[config.mk]
export PLATFORM = asap7
export DESIGN_NAME = irq_prio_ctrl8_flat
export DESIGN_NICKNAME = d
export VERILOG_FILES = /design/src/rtl/irq_pkg.sv /design/src/rtl/irq_prio_ctrl8_if.sv /design/src/rtl/prio_enc8.sv /design/src/rtl/irq_prio_ctrl8.sv /design/src/flat_wrapper.sv
export SDC_FILE = /design/constraint.sdc
export NUM_CORES = 1
export LEC_CHECK = 0
export BUFFER_PORTS_ARGS = -buffer_cell BUFx4_ASAP7_75t_R
export CAP_MARGIN = 20
export CORE_AREA = 1 1 9.4 9.6
export CORNER = BC
export DETAILED_ROUTE_END_ITERATION = 16
export DIE_AREA = 0 0 10.4 10.6
export PLACE_DENSITY = 0.57
export SLEW_MARGIN = 10
export SYNTH_ARGS = -nofsm -noshare
export SYNTH_HDL_FRONTEND = slang
export SYNTH_HIERARCHICAL = 1
export SYNTH_MINIMUM_KEEP_SIZE = 0
export SYNTH_SLANG_ARGS = --single-unit
[constraint.sdc]
# times in ps, capacitances in fF
create_clock -name clk -period 375 [get_ports clk]
set_input_delay 0 -clock clk [delete_from_list [all_inputs] [get_ports clk]]
set_output_delay 0 -clock clk [all_outputs]
set_load 5 [all_outputs]
[src/rtl/irq_pkg.sv]
// Shared constants and FSM state type for the 8-source interrupt priority controller.
package irq_pkg;

    localparam int unsigned NUM_IRQ = 8;
    localparam int unsigned ID_W    = 3;

    typedef enum logic [1:0] {
        IDLE = 2'd0,
        REQ  = 2'd1,
        SVC  = 2'd2
    } state_t;

endpackage

[src/rtl/irq_prio_ctrl8_if.sv]
// Grant handshake between the controller (master) and the interrupt consumer (slave).
interface irq_prio_ctrl8_if;
    import irq_pkg::*;

    logic            irq_valid;
    logic [ID_W-1:0] irq_id;
    logic            irq_ack;
    logic            eoi;
    logic            busy;

    modport master (
        output irq_valid,
        output irq_id,
        output busy,
        input  irq_ack,
        input  eoi
    );

    modport slave (
        input  irq_valid,
        input  irq_id,
        input  busy,
        output irq_ack,
        output eoi
    );

endinterface

[src/rtl/prio_enc8.sv]
// Combinational 8-to-3 priority encoder; bit 7 has the highest priority.
module prio_enc8
    import irq_pkg::*;
(
    input  logic [NUM_IRQ-1:0] elig,
    output logic [ID_W-1:0]    id,
    output logic               any
);

    // Ascending scan: the last set bit seen is the highest index.
    always_comb begin
        id  = '0;
        any = |elig;
        for (int i = 0; i < NUM_IRQ; i++) begin
            if (elig[i]) begin
                id = ID_W'(i);
            end
        end
    end

endmodule

[src/rtl/irq_prio_ctrl8.sv]
// Eight-source interrupt controller: falling-edge capture into pend, mask/enable
// qualification, and a request/ack/eoi grant sequence to a single consumer.
module irq_prio_ctrl8
    import irq_pkg::*;
(
    input  logic                clk,
    input  logic                rst_n,
    input  logic [NUM_IRQ-1:0]  irq_n,
    input  logic [NUM_IRQ-1:0]  mask,
    input  logic                en_n,
    irq_prio_ctrl8_if.master    bus,
    output logic [NUM_IRQ-1:0]  pend,
    output logic                ovf,
    input  logic                ovf_clr
);

    logic [NUM_IRQ-1:0] irq_q;
    logic [NUM_IRQ-1:0] fall;
    logic [NUM_IRQ-1:0] clr;
    logic [NUM_IRQ-1:0] elig;
    logic [ID_W-1:0]    win_id;
    logic [ID_W-1:0]    id_q;
    logic               any;
    logic               latch;
    state_t             state;
    state_t             state_nxt;

    assign fall       = irq_q & ~irq_n;
    assign elig       = pend & ~mask;
    assign bus.irq_id = id_q;

    prio_enc8 u_prio_enc8 (
        .elig (elig),
        .id   (win_id),
        .any  (any)
    );

    // Edge capture, pending register and sticky overflow; set wins over clear.
    always_ff @(posedge clk) begin
        if (!rst_n) begin
            irq_q <= '1;
            pend  <= '0;
            ovf   <= 1'b0;
        end else begin
            irq_q <= irq_n;
            pend  <= fall | (pend & ~clr);
            if (|(fall & pend & ~clr)) begin
                ovf <= 1'b1;
            end else if (ovf_clr) begin
                ovf <= 1'b0;
            end
        end
    end

    // Next-state logic; ack takes priority over withdrawal in REQ.
    always_comb begin
        state_nxt = state;
        latch     = 1'b0;
        clr       = '0;
        case (state)
            IDLE: begin
                if (!en_n && any) begin
                    state_nxt = REQ;
                    latch     = 1'b1;
                end
            end
            REQ: begin
                if (bus.irq_ack) begin
                    state_nxt = SVC;
                    clr[id_q] = 1'b1;
                end else if (en_n || mask[id_q]) begin
                    state_nxt = IDLE;
                end
            end
            SVC: begin
                if (bus.eoi) begin
                    state_nxt = IDLE;
                end
            end
            default: state_nxt = IDLE;
        endcase
    end

    // State register with registered handshake outputs decoded from the next state.
    always_ff @(posedge clk) begin
        if (!rst_n) begin
            state         <= IDLE;
            id_q          <= '0;
            bus.irq_valid <= 1'b0;
            bus.busy      <= 1'b0;
        end else begin
            state         <= state_nxt;
            bus.irq_valid <= (state_nxt == REQ);
            bus.busy      <= (state_nxt == SVC);
            if (latch) begin
                id_q <= win_id;
            end
        end
    end

endmodule

[src/flat_wrapper.sv]
// flat-port wrapper written by rule: the top's interface ports become plain ports
module irq_prio_ctrl8_flat import irq_pkg::*;
  (clk, rst_n, irq_n, mask, en_n, pend, ovf, ovf_clr, bus_irq_valid, bus_irq_id, bus_busy, bus_irq_ack, bus_eoi);
  irq_prio_ctrl8_if bus_i ();
  input  logic clk;
  input  logic rst_n;
  input  logic [NUM_IRQ-1:0] irq_n;
  input  logic [NUM_IRQ-1:0] mask;
  input  logic en_n;
  output logic [NUM_IRQ-1:0] pend;
  output logic ovf;
  input  logic ovf_clr;
  output wire logic [$bits(bus_i.irq_valid)-1:0] bus_irq_valid;
  output wire logic [$bits(bus_i.irq_id)-1:0] bus_irq_id;
  output wire logic [$bits(bus_i.busy)-1:0] bus_busy;
  input wire logic [$bits(bus_i.irq_ack)-1:0] bus_irq_ack;
  input wire logic [$bits(bus_i.eoi)-1:0] bus_eoi;
  assign bus_irq_valid = bus_i.irq_valid;
  assign bus_irq_id = bus_i.irq_id;
  assign bus_busy = bus_i.busy;
  assign bus_i.irq_ack = bus_irq_ack;
  assign bus_i.eoi = bus_eoi;
  irq_prio_ctrl8 u_core (.clk(clk), .rst_n(rst_n), .irq_n(irq_n), .mask(mask), .en_n(en_n), .bus(bus_i), .pend(pend), .ovf(ovf), .ovf_clr(ovf_clr));
endmodule
[asap7_excerpts/config.mk]
# From asap7/config.mk (excerpt)
# The design's config.mk overrides what is set with ?=.
export DONT_USE_CELLS          = *x1p*_ASAP7* *xp*_ASAP7*
export DONT_USE_CELLS          += SDF* ICG*
export IO_PLACER_H             ?= M4
export IO_PLACER_V             ?= M5
export PLACE_DENSITY ?= 0.60
export MIN_ROUTING_LAYER       ?= M2
export MIN_CLK_ROUTING_LAYER   ?= M4
export MAX_ROUTING_LAYER       ?= M7
[asap7_excerpts/tech.lef]
# From asap7/lef/asap7_tech_1x_201209.lef (excerpt)
LAYER M2
  TYPE ROUTING ;
  DIRECTION HORIZONTAL ;
  WIDTH 0.018 ;
  PITCH 0.045 0.036 ;
END M2
LAYER M3
  TYPE ROUTING ;
  DIRECTION VERTICAL ;
  PITCH 0.036 ;
  WIDTH 0.018 ;
END M3
LAYER M4
  TYPE ROUTING ;
  DIRECTION HORIZONTAL ;
  PITCH 0.048 ;
  WIDTH 0.024 ;
END M4
LAYER M5
  TYPE ROUTING ;
  DIRECTION VERTICAL ;
  PITCH 0.048 ;
  WIDTH 0.024 ;
END M5
LAYER M6
  TYPE ROUTING ;
  DIRECTION HORIZONTAL ;
  PITCH 0.064 ;
  WIDTH 0.032 ;
END M6
LAYER M7
  TYPE ROUTING ;
  DIRECTION VERTICAL ;
  PITCH 0.064 ;
  WIDTH 0.032 ;
  TYPE ROUTING ;
  DIRECTION VERTICAL ;
END M7
# From asap7/lef/asap7sc7p5t_28_R_1x_220121a.lef (excerpt)
SITE asap7sc7p5t
  CLASS CORE ;
  SIZE 0.054 BY 0.270 ;
END asap7sc7p5t
[asap7_excerpts/setRC.tcl]
# From asap7/setRC.tcl (excerpt)
# Resistance in kohm and capacitance in fF, per um of wire. Final timing uses extracted values instead.
set_layer_rc -layer M2 -resistance 4.62311E-02 -capacitance 1.84542E-01
set_layer_rc -layer M3 -resistance 3.63251E-02 -capacitance 1.53955E-01
set_layer_rc -layer M4 -resistance 2.03083E-02 -capacitance 1.89434E-01
set_layer_rc -layer M5 -resistance 1.93005E-02 -capacitance 1.71593E-01
set_layer_rc -layer M6 -resistance 1.18619E-02 -capacitance 1.76146E-01
set_layer_rc -layer M7 -resistance 1.25311E-02 -capacitance 1.47030E-01
set_wire_rc -signal -resistance 3.23151E-02 -capacitance 1.73323E-01
set_wire_rc -clock -resistance 5.13971E-02 -capacitance 1.44549E-01
[asap7_excerpts/cells.lib]
/* An excerpt, not the whole library; the values are those that the flow read. Cells: for some kinds
   of gate, the type with the most total area after synthesis of run 1. It also covers part of the
   worst setup path after layout of run 1. Some of that path's arcs have their delay table, with
   only the index points near the path's slews and loads. Where several tables fit an arc's edges,
   the slowest sets its delay; tables that set no delay on this path are left out. All files have
   the units and conditions of the first. Everything else is left out. */
/* asap7/lib/NLDM/asap7sc7p5t_AO_RVT_FF_nldm_211120.lib.gz */
library (asap7sc7p5t_AO_RVT_FF_nldm_211120) {
  delay_model : table_lookup;
  capacitive_load_unit (1,ff);
  leakage_power_unit : "1pW";
  time_unit : "1ps";
  voltage_unit : "1V";
  input_threshold_pct_fall : 50;
  input_threshold_pct_rise : 50;
  nom_temperature : 0;
  nom_voltage : 0.77;
  output_threshold_pct_fall : 50;
  output_threshold_pct_rise : 50;
  slew_lower_threshold_pct_fall : 10;
  slew_lower_threshold_pct_rise : 10;
  slew_upper_threshold_pct_fall : 90;
  slew_upper_threshold_pct_rise : 90;
  operating_conditions (PVT_0P77V_0C) {
    process : 1;
    temperature : 0;
    voltage : 0.77;
  }
  cell (AOI21x1_ASAP7_75t_R) {
    area : 0.11664;
    leakage_power () {
      value : 80.7926;
    }
    pin (Y) {
      direction : output;
      function : "(!A1 * !B) + (!A2 * !B)";
      max_capacitance : 23.04;
    }
    pin (A1) {
      direction : input;
      capacitance : 1.23979;
    }
    pin (A2) {
      direction : input;
      capacitance : 1.08977;
    }
    pin (B) {
      direction : input;
      capacitance : 1.24162;
    }
  }
}
/* asap7/lib/NLDM/asap7sc7p5t_INVBUF_RVT_FF_nldm_220122.lib.gz */
library (asap7sc7p5t_INVBUF_RVT_FF_nldm_211120) {
  lu_table_template (delay_template_7x7_x1) {
    variable_1 : input_net_transition;
    variable_2 : total_output_net_capacitance;
  }
  cell (INVx1_ASAP7_75t_R) {
    area : 0.04374;
    pin (Y) {
      direction : output;
      function : "!A";
      max_capacitance : 46.08;
      timing () {
        related_pin : "A";
        timing_sense : negative_unate;
        timing_type : combinational;
        cell_rise (delay_template_7x7_x1) {
          index_1 ("10, 20, 40");
          index_2 ("0.72, 1.44");
          values ( \
            "6.61307, 8.77241", \
            "8.68634, 11.5546", \
            "11.5826, 15.3862" \
          );
        }
      }
    }
    pin (A) {
      direction : input;
      capacitance : 0.683716;
    }
  }
}
/* asap7/lib/NLDM/asap7sc7p5t_OA_RVT_FF_nldm_211120.lib.gz */
library (asap7sc7p5t_OA_RVT_FF_nldm_211120) {
  lu_table_template (delay_template_7x7_x1) {
    variable_1 : input_net_transition;
    variable_2 : total_output_net_capacitance;
  }
  cell (OA211x2_ASAP7_75t_R) {
    area : 0.11664;
    pin (Y) {
      direction : output;
      function : "(A1 * B * C) + (A2 * B * C)";
      max_capacitance : 92.16;
      timing () {
        related_pin : "B";
        timing_sense : positive_unate;
        timing_type : combinational;
        when : "(A1 * !A2 * C)";
        cell_rise (delay_template_7x7_x1) {
          index_1 ("5, 10");
          index_2 ("1.44, 2.88");
          values ( \
            "19.9853, 22.859", \
            "21.0047, 23.8775" \
          );
        }
      }
    }
    pin (A1) {
      direction : input;
      capacitance : 0.541166;
    }
    pin (A2) {
      direction : input;
      capacitance : 0.570419;
    }
    pin (B) {
      direction : input;
      capacitance : 0.437017;
    }
    pin (C) {
      direction : input;
      capacitance : 0.447261;
    }
  }
}
/* asap7/lib/NLDM/asap7sc7p5t_SIMPLE_RVT_FF_nldm_211120.lib.gz */
library (asap7sc7p5t_SIMPLE_RVT_FF_nldm_250407) {
  lu_table_template (delay_template_7x7) {
    variable_1 : input_net_transition;
    variable_2 : total_output_net_capacitance;
  }
  cell (NOR2x1_ASAP7_75t_R) {
    area : 0.08748;
    cell_leakage_power : 45.8729;
    leakage_power () {
      value : 45.8729;
    }
    pin (Y) {
      direction : output;
      function : "(!A * !B)";
      max_capacitance : 46.08;
      timing () {
        related_pin : "A";
        timing_sense : negative_unate;
        timing_type : combinational;
        cell_fall (delay_template_7x7) {
          index_1 ("20, 40");
          index_2 ("0.72, 1.44, 2.88, 5.76");
          values ( \
            "10.7685, 13.0528, 16.8839, 23.7075", \
            "13.8616, 16.8677, 21.8466, 29.9675" \
          );
        }
      }
    }
    pin (A) {
      direction : input;
      capacitance : 1.08944;
    }
    pin (B) {
      direction : input;
      capacitance : 1.10419;
    }
  }
  cell (OR2x2_ASAP7_75t_R) {
    area : 0.08748;
    cell_leakage_power : 106.799;
    leakage_power () {
      value : 106.799;
    }
    pin (Y) {
      direction : output;
      function : "(A) + (B)";
      max_capacitance : 92.16;
      timing () {
        related_pin : "B";
        timing_sense : positive_unate;
        timing_type : combinational;
        cell_rise (delay_template_7x7) {
          index_1 ("20, 40");
          index_2 ("1.44, 2.88, 5.76");
          values ( \
            "17.8193, 20.1622, 24.3099", \
            "21.6832, 24.0893, 28.3038" \
          );
        }
      }
    }
    pin (A) {
      direction : input;
      capacitance : 0.574119;
    }
    pin (B) {
      direction : input;
      capacitance : 0.572042;
    }
  }
  cell (OR4x2_ASAP7_75t_R) {
    area : 0.11664;
    pin (Y) {
      direction : output;
      function : "(A) + (B) + (C) + (D)";
      max_capacitance : 92.16;
      timing () {
        related_pin : "D";
        timing_sense : positive_unate;
        timing_type : combinational;
        cell_fall (delay_template_7x7) {
          index_1 ("10, 20, 40, 80");
          index_2 ("1.44, 2.88, 5.76");
          values ( \
            "32.4115, 35.6892, 40.9294", \
            "33.878, 37.1541, 42.398", \
            "36.5125, 39.7872, 45.0362", \
            "40.348, 43.728, 49.1391" \
          );
        }
      }
    }
    pin (A) {
      direction : input;
      capacitance : 0.656953;
    }
    pin (B) {
      direction : input;
      capacitance : 0.61397;
    }
    pin (C) {
      direction : input;
      capacitance : 0.611683;
    }
    pin (D) {
      direction : input;
      capacitance : 0.629715;
    }
  }
}
/* asap7/lib/NLDM/asap7sc7p5t_SEQ_RVT_FF_nldm_220123.lib */
library (asap7sc7p5t_SEQ_RVT_FF_nldm_220123) {
  lu_table_template (delay_template_7x7) {
    variable_1 : input_net_transition;
    variable_2 : total_output_net_capacitance;
  }
  cell (DFFHQNx1_ASAP7_75t_R) {
    area : 0.2916;
    leakage_power () {
      value : 150.698;
    }
    pin (QN) {
      direction : output;
      function : "IQN";
      max_capacitance : 46.08;
      timing () {
        related_pin : "CLK";
        timing_sense : non_unate;
        timing_type : rising_edge;
        cell_rise (delay_template_7x7) {
          index_1 ("20, 40");
          index_2 ("1.44, 2.88, 5.76");
          values ( \
            "41.225, 46.6707, 55.7888", \
            "44.9369, 50.3807, 59.4977" \
          );
        }
      }
    }
    pin (CLK) {
      direction : input;
      capacitance : 0.52201;
    }
    pin (D) {
      direction : input;
      capacitance : 0.62135;
    }
    ff (IQN,IQNN) {
      clocked_on : "CLK";
      next_state : "!D";
    }
  }
}
# == Use of the excerpt's cells after synthesis of run 1 ==
# synth_cells_by_type
cell_type,count,total_area_um2
DFFHQNx1,22,6.415
OR2x2,15,1.312
NOR2x1,14,1.225
AOI21x1,9,1.050
INVx1,15,0.656
OA211x2,3,0.350
OR4x2,1,0.117
other types (19),54,5.890
total,133,17.015

# == Slew, load and delay along the final worst setup path of run 1 ==
# With extracted wires. A load is pins plus wire; the timer also models wire resistance, so a delay can differ from the table's value at that load.
# layout_path_start
kind,flip-flop to flip-flop
launch_clock_arrival_ps,35.7
# layout_arcs
cell_type,arc,edges,wire_delay_in_ps,input_transition_ps,load_fF,arc_delay_ps,out_arrival_ps
DFFHQNx1,CLK to QN,rise to rise,0.0,29.8,3.67,50.9,86.6
NOR2x1,A to Y,rise to fall,0.1,31.0,2.63,18.8,105.4
OR4x2,D to Y,fall to fall,0.1,22.0,1.27,33.7,139.3
OR5x1,E to Y,fall to fall,0.1,11.3,0.75,32.7,172.1
INVx1,A to Y,fall to rise,0.1,11.3,0.93,7.5,179.6
OR4x1,D to Y,rise to rise,0.1,8.9,4.08,21.6,201.3
OR2x2,B to Y,rise to rise,0.5,27.6,0.54,17.8,219.6
OA211x2,B to Y,rise to rise,0.1,5.8,0.79,18.8,238.5
# layout_capture
t_arrival_ps,238.5
t_required_ps,403.8
setup_slack_ps,165.2

==> summary.txt, run 1 <==
STA
  • Slew margin rel.: 67.7%
  • Final setup fails: 0
  • Worst Skew: 2.63 ps
  • Slew Viols, Final: 0
  • Unrepaired setup endpoints after global routing: no
  • Hold Slack: 1.09 ps
  • Worst Slack Setup Final: 165 ps
  • Slew @ Worst Pin: 103 ps
  • Max Freq: 4770 MHz
  • Final TNS setup: 0 ps
  • Tcrit/Tclk final: 55.9%
  • Number of hold violations in the final report: 0
  • Tmin final: 210 ps

Clock network
  • Num CTS Buffers: 3
  • CTS tree: built
  • H-tree Lvls: 1
  • CTS Hold Bufs: 23
  • Sink Count: 22
  • Longest Clk Path Bufs: 2
  • Postcts setup bufs: 0
  • Root Driver: BUFx2
  • Post-CTS resize count: 0
  • Worst skew pair latency: 36 ps
  • Reg clk slew, reported paths: 30 ps

Final layout
  • Post-layout util: 34.1%
  • Area growth from synthesis to layout: 40.4%
  • Post-route cell area: 23.9 um^2
  • Ratio of cells with drive above 1 in the final layout: 52.9%
  • Layout Nets: 214
  • Ant. Diodes: 0

Route
  • Vias/cell: 5.38
  • Total wire length: 373 um
  • M4 wire len: 27 um
  • WL M3: 168 um
  • Routed WL per cell: 1.47 um
  • 1st-iter DRT viols: 25
  • Vias: 1360
  • Antenna viol nets, final: 0
  • WL M2: 165 um
  • DRT Pass-1 Iters: 4
  • DRC errors left: 0
  • DR top layer: M5

Floorplanning
  • Die Width: 10.4 um
  • Starting Density: 24.3%
  • Row count: 31
  • I/O pin cnt: 36
  • DIE HEIGHT: 10.6 um
  • Die area: 110 um^2
  • Core area: 70.1 um^2

Pwr
  • Max IR drop VDD: 0.00171 V
  • Share of power burned in registers: 47.1%
  • Switching part of the total: 32.7%
  • Pleak: 13.9 nW
  • Gate power share: 33.7%
  • Clock power frac: 19.1%
  • Internal: 0.149 mW
  • Pwr per Cell Area: 9260 nW/um^2
  • Net Sw Power: 0.0723 mW

Critical path
  • CP max stage cell: DFFHQNx1
  • Crit path kind: flip-flop to flip-flop
  • Crit-path cells: NOR2x1 -> OR4x2 -> OR5x1 -> INVx1 -> OR4x1 -> OR2x2 -> OA211x2
  • CP arrival: 239 ps
  • Crit path required time: 404 ps
  • Worst-path fanout max: 5
  • Startpoint types: flip-flop
  • CP Capture Type: flip-flop
  • Crit path largest cell delay: 51 ps

Logic synthesis
  • Synth cell types: 26
  • Syn Nets: 155
  • Synth cell count leaders: DFFHQNx1, INVx1, OR2x2, NOR2x1, AO21x1
  • Synth top area cells: DFFHQNx1, OR2x2, NOR2x1
  • Top-count cell post-synth: DFFHQNx1
  • Yosys warning total: 34
  • Post-Syn Area: 17.0 um^2
  • Flops & latches, synth: 22
  • Top cell type by total area after synthesis: DFFHQNx1
  • Ys flop type: DFFHQNx1
  • Seq/Total Area, Yosys: 37.7%
  • Average size of a mapped cell: 0.128 um^2
  • Post-synth top area share: 37.7%
  • Asr flop ratio synth: 0%
  • Syn Inst Count: 133

Global route
  • Vias in the first global route: 1337
  • Global-route wire length before repair: 611 um
  • Largest net degree at the start of global routing: 16
  • GRT Total Usage: 4.33%
  • Total grt overflow: 0

Job
  • MaxCap Viol Count: 0

Place
  • DP Worst Slack: 165 ps
  • Hpwl dp: 300 um
  • Placed inst area: 21.9 um^2
  • PortBufs: 35
  • RePlAce Congestion: 0.517

Hold path
  • Hold Path Class: input pin to flip-flop

Run status
  • Status: complete, no violations
critical path: cells and delay by family (launching register included):
kind            cells  cell delay, ps
compound gates      1              19
flops               1              51
simple gates        5             124
buf+inv             1               7
per-stage QoR:
stage | power, mW | std cells
after floorplan | 0.157 | 133
after global placement | 0.177 | 226
after detailed placement | 0.177 | 226
after CTS | 0.222 | 253
after global routing | 0.227 | 253
final | 0.221 | 253
state kept, by name (all words and copies together) (netlist names):
| register | flops |
|---|---|
| u_core/bus.irq_id | 3 |
| u_core/pend | 8 |
| u_core/ovf | 1 |
| u_core/bus.busy | 1 |
| u_core/irq_q | 8 |
| u_core/bus.irq_valid | 1 |
cell usage in the layout, fill, tap and decap left out, types with 2 or more instances in the layout:
| cell type | synthesis | routed |
|---|---|---|
| AOI211x1 | 5 | 5 |
| INVx4 | 2 | 2 |
| AND4x1 | 2 | 2 |
| OA211x2 | 3 | 3 |
| AND3x1 | 2 | 2 |
| OR5x1 | 2 | 2 |
| OR4x1 | 2 | 2 |
| INVx1 | 15 | 15 |
| DFFHQNx1 | 22 | 22 |
| AO221x1 | 4 | 4 |
| NOR2x1 | 14 | 14 |
| INVx2 | 3 | 3 |
| AO21x1 | 11 | 11 |
| OR2x4 | 2 | 2 |
| OA21x2 | 4 | 4 |
| BUFx4 | 0 | 35 |
| OR2x2 | 15 | 15 |
| AOI21x1 | 9 | 9 |
| BUFx2 | 1 | 26 |
| AND2x2 | 7 | 7 |
power groups by stage:
| stage | sequential, mW | combinational, mW | clock, mW |
|---|---|---|---|
| 2_1_floorplan | 0.105 | 0.0520 | 0 |
| 6_report | 0.104 | 0.0746 | 0.0423 |
| 3_3_place_gp | 0.107 | 0.0699 | 0 |
| 3_5_place_dp | 0.108 | 0.0698 | 0 |
| 5_1_grt | 0.105 | 0.0776 | 0.0450 |
| 4_1_cts | 0.104 | 0.0750 | 0.0430 |
cells by family (layout without fill, tap and decap cells):
group	count (synthesis)	count (layout)	synth area share, %
compound gates	38	38	27.0
simple gates	49	49	26.6
buf+inv	24	82	8.74
flops	22	22	37.7
final cells by class:
class / count / area (um^2)
sequential: 22 / 6.42
tap: 62 / 1.81
timing repair buffer: 58 / 5.25
clock buffer: 3 / 0.219
clock inverter: 1 / 0.0729
inverter: 20 / 1.01
multi-input combinational: 87 / 9.11
fill: 367 / 46.2
metal layers:
layer / vias to the layer above / global-route usage, %
M7: - / 0
M6: 0 / 0
M5: 0 / 1.19
M4: 16 / 1.74
M3: 78 / 8.39
M2: 699 / 9.76
M1: 567 / -
worst paths after layout:
check                                                    endpoint  slack, ps                        from  cells after the start
worst min-delay path                    u_core/pend[3]$_SDFF_PN0_          1                    irq_n[3]                      4
worst min register to register          u_core/pend[4]$_SDFF_PN0_         46  u_core/irq_q[4]$_SDFF_PN1_                      2
worst max register to register  u_core/bus.irq_id[0]$_SDFFE_PN0P_        165   u_core/pend[5]$_SDFF_PN0_                      7
worst max-delay path            u_core/bus.irq_id[0]$_SDFFE_PN0P_        165   u_core/pend[5]$_SDFF_PN0_                      7
Note: power is estimated with default switching activity, not from simulation.
==> run 2: changes to the inputs <==
Clock period 375 ps to 215 ps, I/O delays scaled along.
==> run 2 against run 1 <==
Clock power up 87%. Non-clock buffer count up 4. Largest power group unchanged. First-iteration DRC count up 52%. Cell area up 1.6%. Critical path depth unchanged. Sequential cell count unchanged. Utilization up 0.56 points. Critical path type unchanged.
==> summary.txt, run 2 (synthesized netlist as in run 1, its figures left out) <==
Clock network
  • Longest Clk Path Bufs: 2 (unchanged)
  • CTS tree: built (unchanged)
  • Postcts setup bufs: 0 (unchanged)
  • Root Driver: BUFx2 (unchanged)
  • Reg clk slew, reported paths: 27 ps (was 30 ps)
  • Sink Count: 22 (unchanged)
  • CTS Hold Bufs: 23 (unchanged)
  • Num CTS Buffers: 3 (unchanged)
  • Post-CTS resize count: 0 (unchanged)
  • Worst skew pair latency: 35 ps (was 36 ps)
  • H-tree Lvls: 1 (unchanged)

Floorplanning
  • Die Width: 10.4 um (unchanged)
  • Core area: 70.1 um^2 (unchanged)
  • Die area: 110 um^2 (unchanged)
  • DIE HEIGHT: 10.6 um (unchanged)
  • I/O pin cnt: 36 (unchanged)
  • Row count: 31 (unchanged)
  • Starting Density: 24.3% (unchanged)

Critical path
  • Crit path launch: u_core/pend[6]$_SDFF_PN0_ (was u_core/pend[5]$_SDFF_PN0_)
  • R2r setup slk: 16 ps (was 165 ps)
  • Crit Reg-Reg Startpoint: u_core/pend[6]$_SDFF_PN0_ (was u_core/pend[5]$_SDFF_PN0_)
  • Crit path largest cell delay: 44 ps (was 51 ps)
  • CP max stage cell: DFFHQNx1 (unchanged)
  • Startpoint types: flip-flop (unchanged)
  • Crit path required time: 243 ps (was 404 ps)
  • Reg2reg end: u_core/bus.irq_id[1]$_SDFFE_PN0P_ (was u_core/bus.irq_id[0]$_SDFFE_PN0P_)
  • Cells on worst reg2reg path: 7 (unchanged)
  • Crit path kind: flip-flop to flip-flop (unchanged)
  • CP Capture Type: flip-flop (unchanged)
  • Worst-path fanout max: 5 (unchanged)
  • Crit-path cells: NOR2x1 -> OR4x2 -> OR5x1 -> INVx1 -> OR4x1 -> OR2x2 -> OA211x2 (unchanged)
  • CP arrival: 228 ps (was 239 ps)

Pwr
  • Max IR drop VDD: 0.00346 V (was 0.00171 V)
  • Overall power: 0.394 mW (was 0.221 mW)
  • Pleak: 14.2 nW (was 13.9 nW)
  • Pwr per Cell Area: 16200 nW/um^2 (was 9260 nW/um^2)

Global route
  • GRT Total Usage: 4.38% (was 4.33%)
  • Largest net degree at the start of global routing: 16 (unchanged)
  • Vias in the first global route: 1329 (was 1337)
  • Global-route wire length before repair: 619 um (was 611 um)
  • Total grt overflow: 0 (unchanged)

Route
  • WL M2: 164 um (was 165 um)
  • Routed WL per cell: 1.44 um (was 1.47 um)
  • Total wire length: 369 um (was 373 um)
  • 1st-iter DRT viols: 38 (was 25)
  • Antenna viol nets, final: 0 (unchanged)
  • Vias/cell: 5.23 (was 5.38)
  • Vias: 1344 (was 1360)
  • WL M3: 162 um (was 168 um)
  • DRC errors left: 0 (unchanged)
  • DRT Pass-1 Iters: 3 (was 4)
  • M4 wire len: 28 um (was 27 um)

STA
  • Slew margin rel.: 68.4% (was 67.7%)
  • Slew Viols, Final: 0 (unchanged)
  • Unrepaired setup endpoints after global routing: no (unchanged)
  • Worst Skew: 3.55 ps (was 2.63 ps)
  • Final setup fails: 0 (unchanged)
  • Slew @ Worst Pin: 101 ps (was 103 ps)
  • Tcrit/Tclk final: 92.8% (was 55.9%)
  • Hold Slack: 2.80 ps (was 1.09 ps)
  • Final TNS setup: 0 ps (unchanged)
  • Max Freq: 5010 MHz (was 4770 MHz)
  • Number of hold violations in the final report: 0 (unchanged)
  • Tmin final: 199 ps (was 210 ps)

Place
  • Hpwl dp: 304 um (was 300 um)
  • PortBufs: 35 (unchanged)
  • Placed Cells: 230 (was 226)
  • RePlAce Congestion: 0.520 (was 0.517)

Final layout
  • Fill count: 379 (was 367)
  • Ant. Diodes: 0 (unchanged)
  • Area growth from synthesis to layout: 42.7% (was 40.4%)
  • Area of the multi-input gates: 9.11 um^2 (unchanged)
  • Layout Nets: 218 (was 214)
  • Register area: 6.42 um^2 (unchanged)
  • Final cell count without fillers: 257 (was 253)
  • Commonest non-fill, non-tap cell in the layout: BUFx4 (unchanged)
  • Leading cell types in the layout, fill and taps excluded: BUFx4, BUFx2, DFFHQNx1, INVx1, OR2x2 (unchanged)
  • Ratio of cells with drive above 1 in the final layout: 53.8% (was 52.9%)
  • Post-layout util: 34.7% (was 34.1%)

Job
  • MaxCap Viol Count: 0 (unchanged)

Run status
  • Status: complete, no violations (unchanged)

Hold path
  • Hold Path Sink: u_core/pend[3]$_SDFF_PN0_ (unchanged)
  • Hold Path Class: input pin to flip-flop (unchanged)
  • Worst Hold Path Cells: 4 (unchanged)
  • Hold_sp: irq_n[3] (unchanged)
## run 2: cell type report
cell class,count,area share (%)
Clock buffer,4,1.38
Multi-Input combinational cell,87,37.5
Inverter,20,4.14
Timing Repair Buffer,62,23.1
Tap cell,62,7.45
Sequential cell,22,26.4
## run 2: worst max-delay path by stage
stage,endpoint,slack (ps),cells after the start
4_1_cts,u_core/bus.irq_id[1]$_SDFFE_PN0P_,16,7
3_3_place_gp,u_core/bus.irq_id[0]$_SDFFE_PN0P_,16,7
3_5_place_dp,u_core/bus.irq_id[1]$_SDFFE_PN0P_,14,7
2_1_floorplan,u_core/bus.irq_id[1]$_SDFFE_PN0P_,11,7
5_1_grt,u_core/bus.irq_id[1]$_SDFFE_PN0P_,12,7
6_report,u_core/bus.irq_id[1]$_SDFFE_PN0P_,16,7
## run 2: metal layers
| layer | vias to the layer above | global-route usage [%] | part of all wire, % |
|---|---|---|---|
| M1 | 575 | - | - |
| M2 | 693 | 10.2 | 44 |
| M3 | 60 | 8.11 | 44 |
| M4 | 16 | 1.71 | 7.6 |
| M5 | 0 | 1.35 | 3.5 |
| M6 | 0 | 0 | 0 |
| M7 | - | 0 | 0 |
## run 2: critical path, delay by kind of cell, from the launching register on
family | cells | cell delay [ps]
simple gates | 5 | 123
flops | 1 | 44
compound gates | 1 | 19
buf+inv | 1 | 7
## run 2: per-stage QoR
| stage | setup WS, ps | cell area (um^2) |
|---|---|---|
| 3_5_place_dp | 14.2 | 22.3 |
| 5_1_grt | 11.6 | 24.3 |
| 2_1_floorplan | 11.3 | 17.0 |
| 4_1_cts | 16.2 | 24.3 |
| 3_3_place_gp | 16.3 | 22.3 |
| 6_report | 15.6 | 24.3 |
## run 2: power breakdown
group / internal, mW / switching [mW]
sequential: 0.166 / 0.0145
clock: 0.0302 / 0.0486
combinational: 0.0737 / 0.0603
total: 0.270 / 0.123
==> run 3: changes to the inputs <==
Settings changed: CORE_AREA 1 1 9.4 9.6 to 1 1 7.3 7.5, DIE_AREA 0 0 10.4 10.6 to 0 0 8.3 8.5, PLACE_DENSITY 0.57 to 0.81, REMOVE_ABC_BUFFERS set to 1.
==> run 3 against run 2 <==
Highest routed layer unchanged. First-iteration DRC count decreased by 82%. Sequential power is essentially flat. Critical endpoint unchanged. Largest power group unchanged. Count of clock-buffer cells in the layout decreased by 1. Clock skew is 1.0 ps lower. Via count increased by 4.7%. Fmax fell by 2.3%. Routed wire length is 3.0% lower. Die area down 36%. Critical path depth did not move. Power shrank 3.3%. Combinational power about the same.
==> summary.txt, run 3 (synthesized netlist as in run 1, its figures left out) <==
Run status
  • Status: complete, no violations (unchanged)

Place
  • RePlAce Congestion: 0.488 (was 0.520)
  • PortBufs: 35 (unchanged)
  • Hpwl dp: 281 um (was 304 um)

Global route
  • Global-route wire length before repair: 580 um (was 619 um)
  • Largest net degree at the start of global routing: 16 (unchanged)
  • GRT Total Usage: 6.66% (was 4.38%)
  • Vias in the first global route: 1403 (was 1329)
  • Total grt overflow: 0 (unchanged)

Critical path
  • Crit path launch: u_core/pend[4]$_SDFF_PN0_ (was u_core/pend[6]$_SDFF_PN0_)
  • Crit path required time: 243 ps (about the same)
  • Crit Reg-Reg Startpoint: u_core/pend[4]$_SDFF_PN0_ (was u_core/pend[6]$_SDFF_PN0_)
  • CP Capture Type: flip-flop (unchanged)
  • Startpoint types: flip-flop (unchanged)
  • Crit path kind: flip-flop to flip-flop (unchanged)
  • Crit-path cells: NOR2x1 -> OR4x2 -> OR5x1 -> INVx1 -> OR4x1 -> OR2x2 -> OA211x2 (unchanged)
  • CP arrival: 232 ps (was 228 ps)
  • Crit path largest cell delay: 46 ps (was 44 ps)
  • Worst-path fanout max: 5 (unchanged)
  • CP max stage cell: DFFHQNx1 (unchanged)

STA
  • Slew @ Worst Pin: 103 ps (was 101 ps)
  • Worst Skew: 2.55 ps (was 3.55 ps)
  • Slew Viols, Final: 0 (unchanged)
  • Tcrit/Tclk final: 95.0% (was 92.8%)
  • Final TNS setup: 0 ps (unchanged)
  • Final setup fails: 0 (unchanged)
  • Unrepaired setup endpoints after global routing: no (unchanged)
  • Tmin final: 204 ps (was 199 ps)
  • Max Freq: 4900 MHz (was 5010 MHz)
  • Slew margin rel.: 67.9% (was 68.4%)
  • Number of hold violations in the final report: 0 (unchanged)

Clock network
  • Sink Count: 22 (unchanged)
  • Post-CTS resize count: 0 (unchanged)
  • Postcts setup bufs: 0 (unchanged)
  • Root Driver: BUFx2 (unchanged)
  • Longest Clk Path Bufs: 2 (unchanged)
  • Worst skew pair latency: 35 ps (about the same)
  • CTS Hold Bufs: 24 (was 23)
  • Num CTS Buffers: 3 (unchanged)
  • Reg clk slew, reported paths: 27 ps (about the same)
  • CTS tree: built (unchanged)
  • H-tree Lvls: 1 (unchanged)

Floorplanning
  • Row count: 23 (was 31)
  • Core area: 38.9 um^2 (was 70.1 um^2)
  • I/O pin cnt: 36 (unchanged)
  • Die area: 70.6 um^2 (was 110 um^2)
  • Starting Density: 43.7% (was 24.3%)
  • Die Width: 8.30 um (was 10.4 um)
  • DIE HEIGHT: 8.50 um (was 10.6 um)

Final layout
  • Ratio of cells with drive above 1 in the final layout: 53.6% (was 53.8%)
  • Area growth from synthesis to layout: 39.1% (was 42.7%)
  • Ant. Diodes: 0 (unchanged)
  • Commonest non-fill, non-tap cell in the layout: BUFx4 (unchanged)
  • Leading cell types in the layout, fill and taps excluded: BUFx4, BUFx2, DFFHQNx1, INVx1, OR2x2 (unchanged)
  • Post-layout util: 60.8% (was 34.7%)
  • Layout Nets: 218 (unchanged)

Route
  • WL M3: 184 um (was 162 um)
  • Total wire length: 358 um (was 369 um)
  • 1st-iter DRT viols: 7 (was 38)
  • Routed WL per cell: 1.49 um (was 1.44 um)
  • WL M2: 120 um (was 164 um)
  • Vias: 1407 (was 1344)
  • M4 wire len: 30 um (was 28 um)
  • Antenna viol nets, final: 0 (unchanged)
  • DR top layer: M5 (unchanged)
  • DRT Pass-1 Iters: 3 (unchanged)
  • Vias/cell: 5.86 (was 5.23)
  • DRC errors left: 0 (unchanged)

Hold path
  • Hold_sp: irq_n[4] (was irq_n[3])
  • Hold Path Class: input pin to flip-flop (unchanged)

Pwr
  • Clock power frac: 17.3% (was 20.0%)
  • Gate power share: 35.2% (was 34.0%)
  • Pwr per Cell Area: 16100 nW/um^2 (was 16200 nW/um^2)
  • Overall power: 0.381 mW (was 0.394 mW)
  • Pleak: 14.1 nW (was 14.2 nW)
  • Switching part of the total: 32.0% (was 31.4%)
  • Share of power burned in registers: 47.5% (was 45.9%)
  • Internal: 0.259 mW (was 0.270 mW)
  • Net Sw Power: 0.122 mW (was 0.123 mW)
  • Max IR drop VDD: 0.00400 V (was 0.00346 V)

Job
  • MaxCap Viol Count: 0 (unchanged)
[run 3: cell count changes in the layout (fill, tap and decap cells not counted), sizes merged]
cell,before,now
BUF,66,65
[run 3: metrics by stage]
stage,setup slack [ps],cells,instance area [um^2],hold WS (ps)
3_3_place_gp,13.3,212,21.6,22.6
6_report,10.8,240,23.7,0.467
4_1_cts,11.5,239,23.6,0.116
5_1_grt,7.01,240,23.7,0.0855
2_1_floorplan,11.2,129,16.5,0.233
3_5_place_dp,9.52,212,21.6,22.8
[run 3: worst max-delay path: cells and delay by family, from the launching register on]
family | cells | cell delay, ps
simple gates | 5 | 124
flops | 1 | 46
compound gates | 1 | 19
buf+inv | 1 | 7
[run 3: layout make-up]
type / count / area [um^2]
clock buffer: 3 / 0.219
fill: 207 / 15.2
inverter: 20 / 1.01
multi-input combinational: 87 / 9.11
sequential: 22 / 6.42
tap: 46 / 1.34
timing repair buffer: 62 / 5.57
[run 3: final timing paths]
path / end / slack, ps / cells past startpoint
max reg2reg: u_core/bus.irq_id[1]$_SDFFE_PN0P_ / 11 / 7
min: u_core/pend[4]$_SDFF_PN0_ / 0.5 / 4
min reg2reg: u_core/pend[1]$_SDFF_PN0_ / 48 / 2
max: u_core/bus.irq_id[1]$_SDFFE_PN0P_ / 11 / 7
[run 3: per-layer routing]
metal	track usage, %	vias to the layer above
M1	-	574
M2	12.6	722
M3	14.2	85
M4	2.44	26
M5	3.14	0
M6	0	0
M7	0	-
[run 3: power by group through the flow]
stage | clock network (mW) | registers, mW | logic [mW]
finish | 0.0658 | 0.181 | 0.134
global route | 0.0700 | 0.182 | 0.139
CTS | 0.0668 | 0.181 | 0.134
detailed placement | 0 | 0.187 | 0.124
global placement | 0 | 0.186 | 0.122
floorplan | 0 | 0.185 | 0.0825
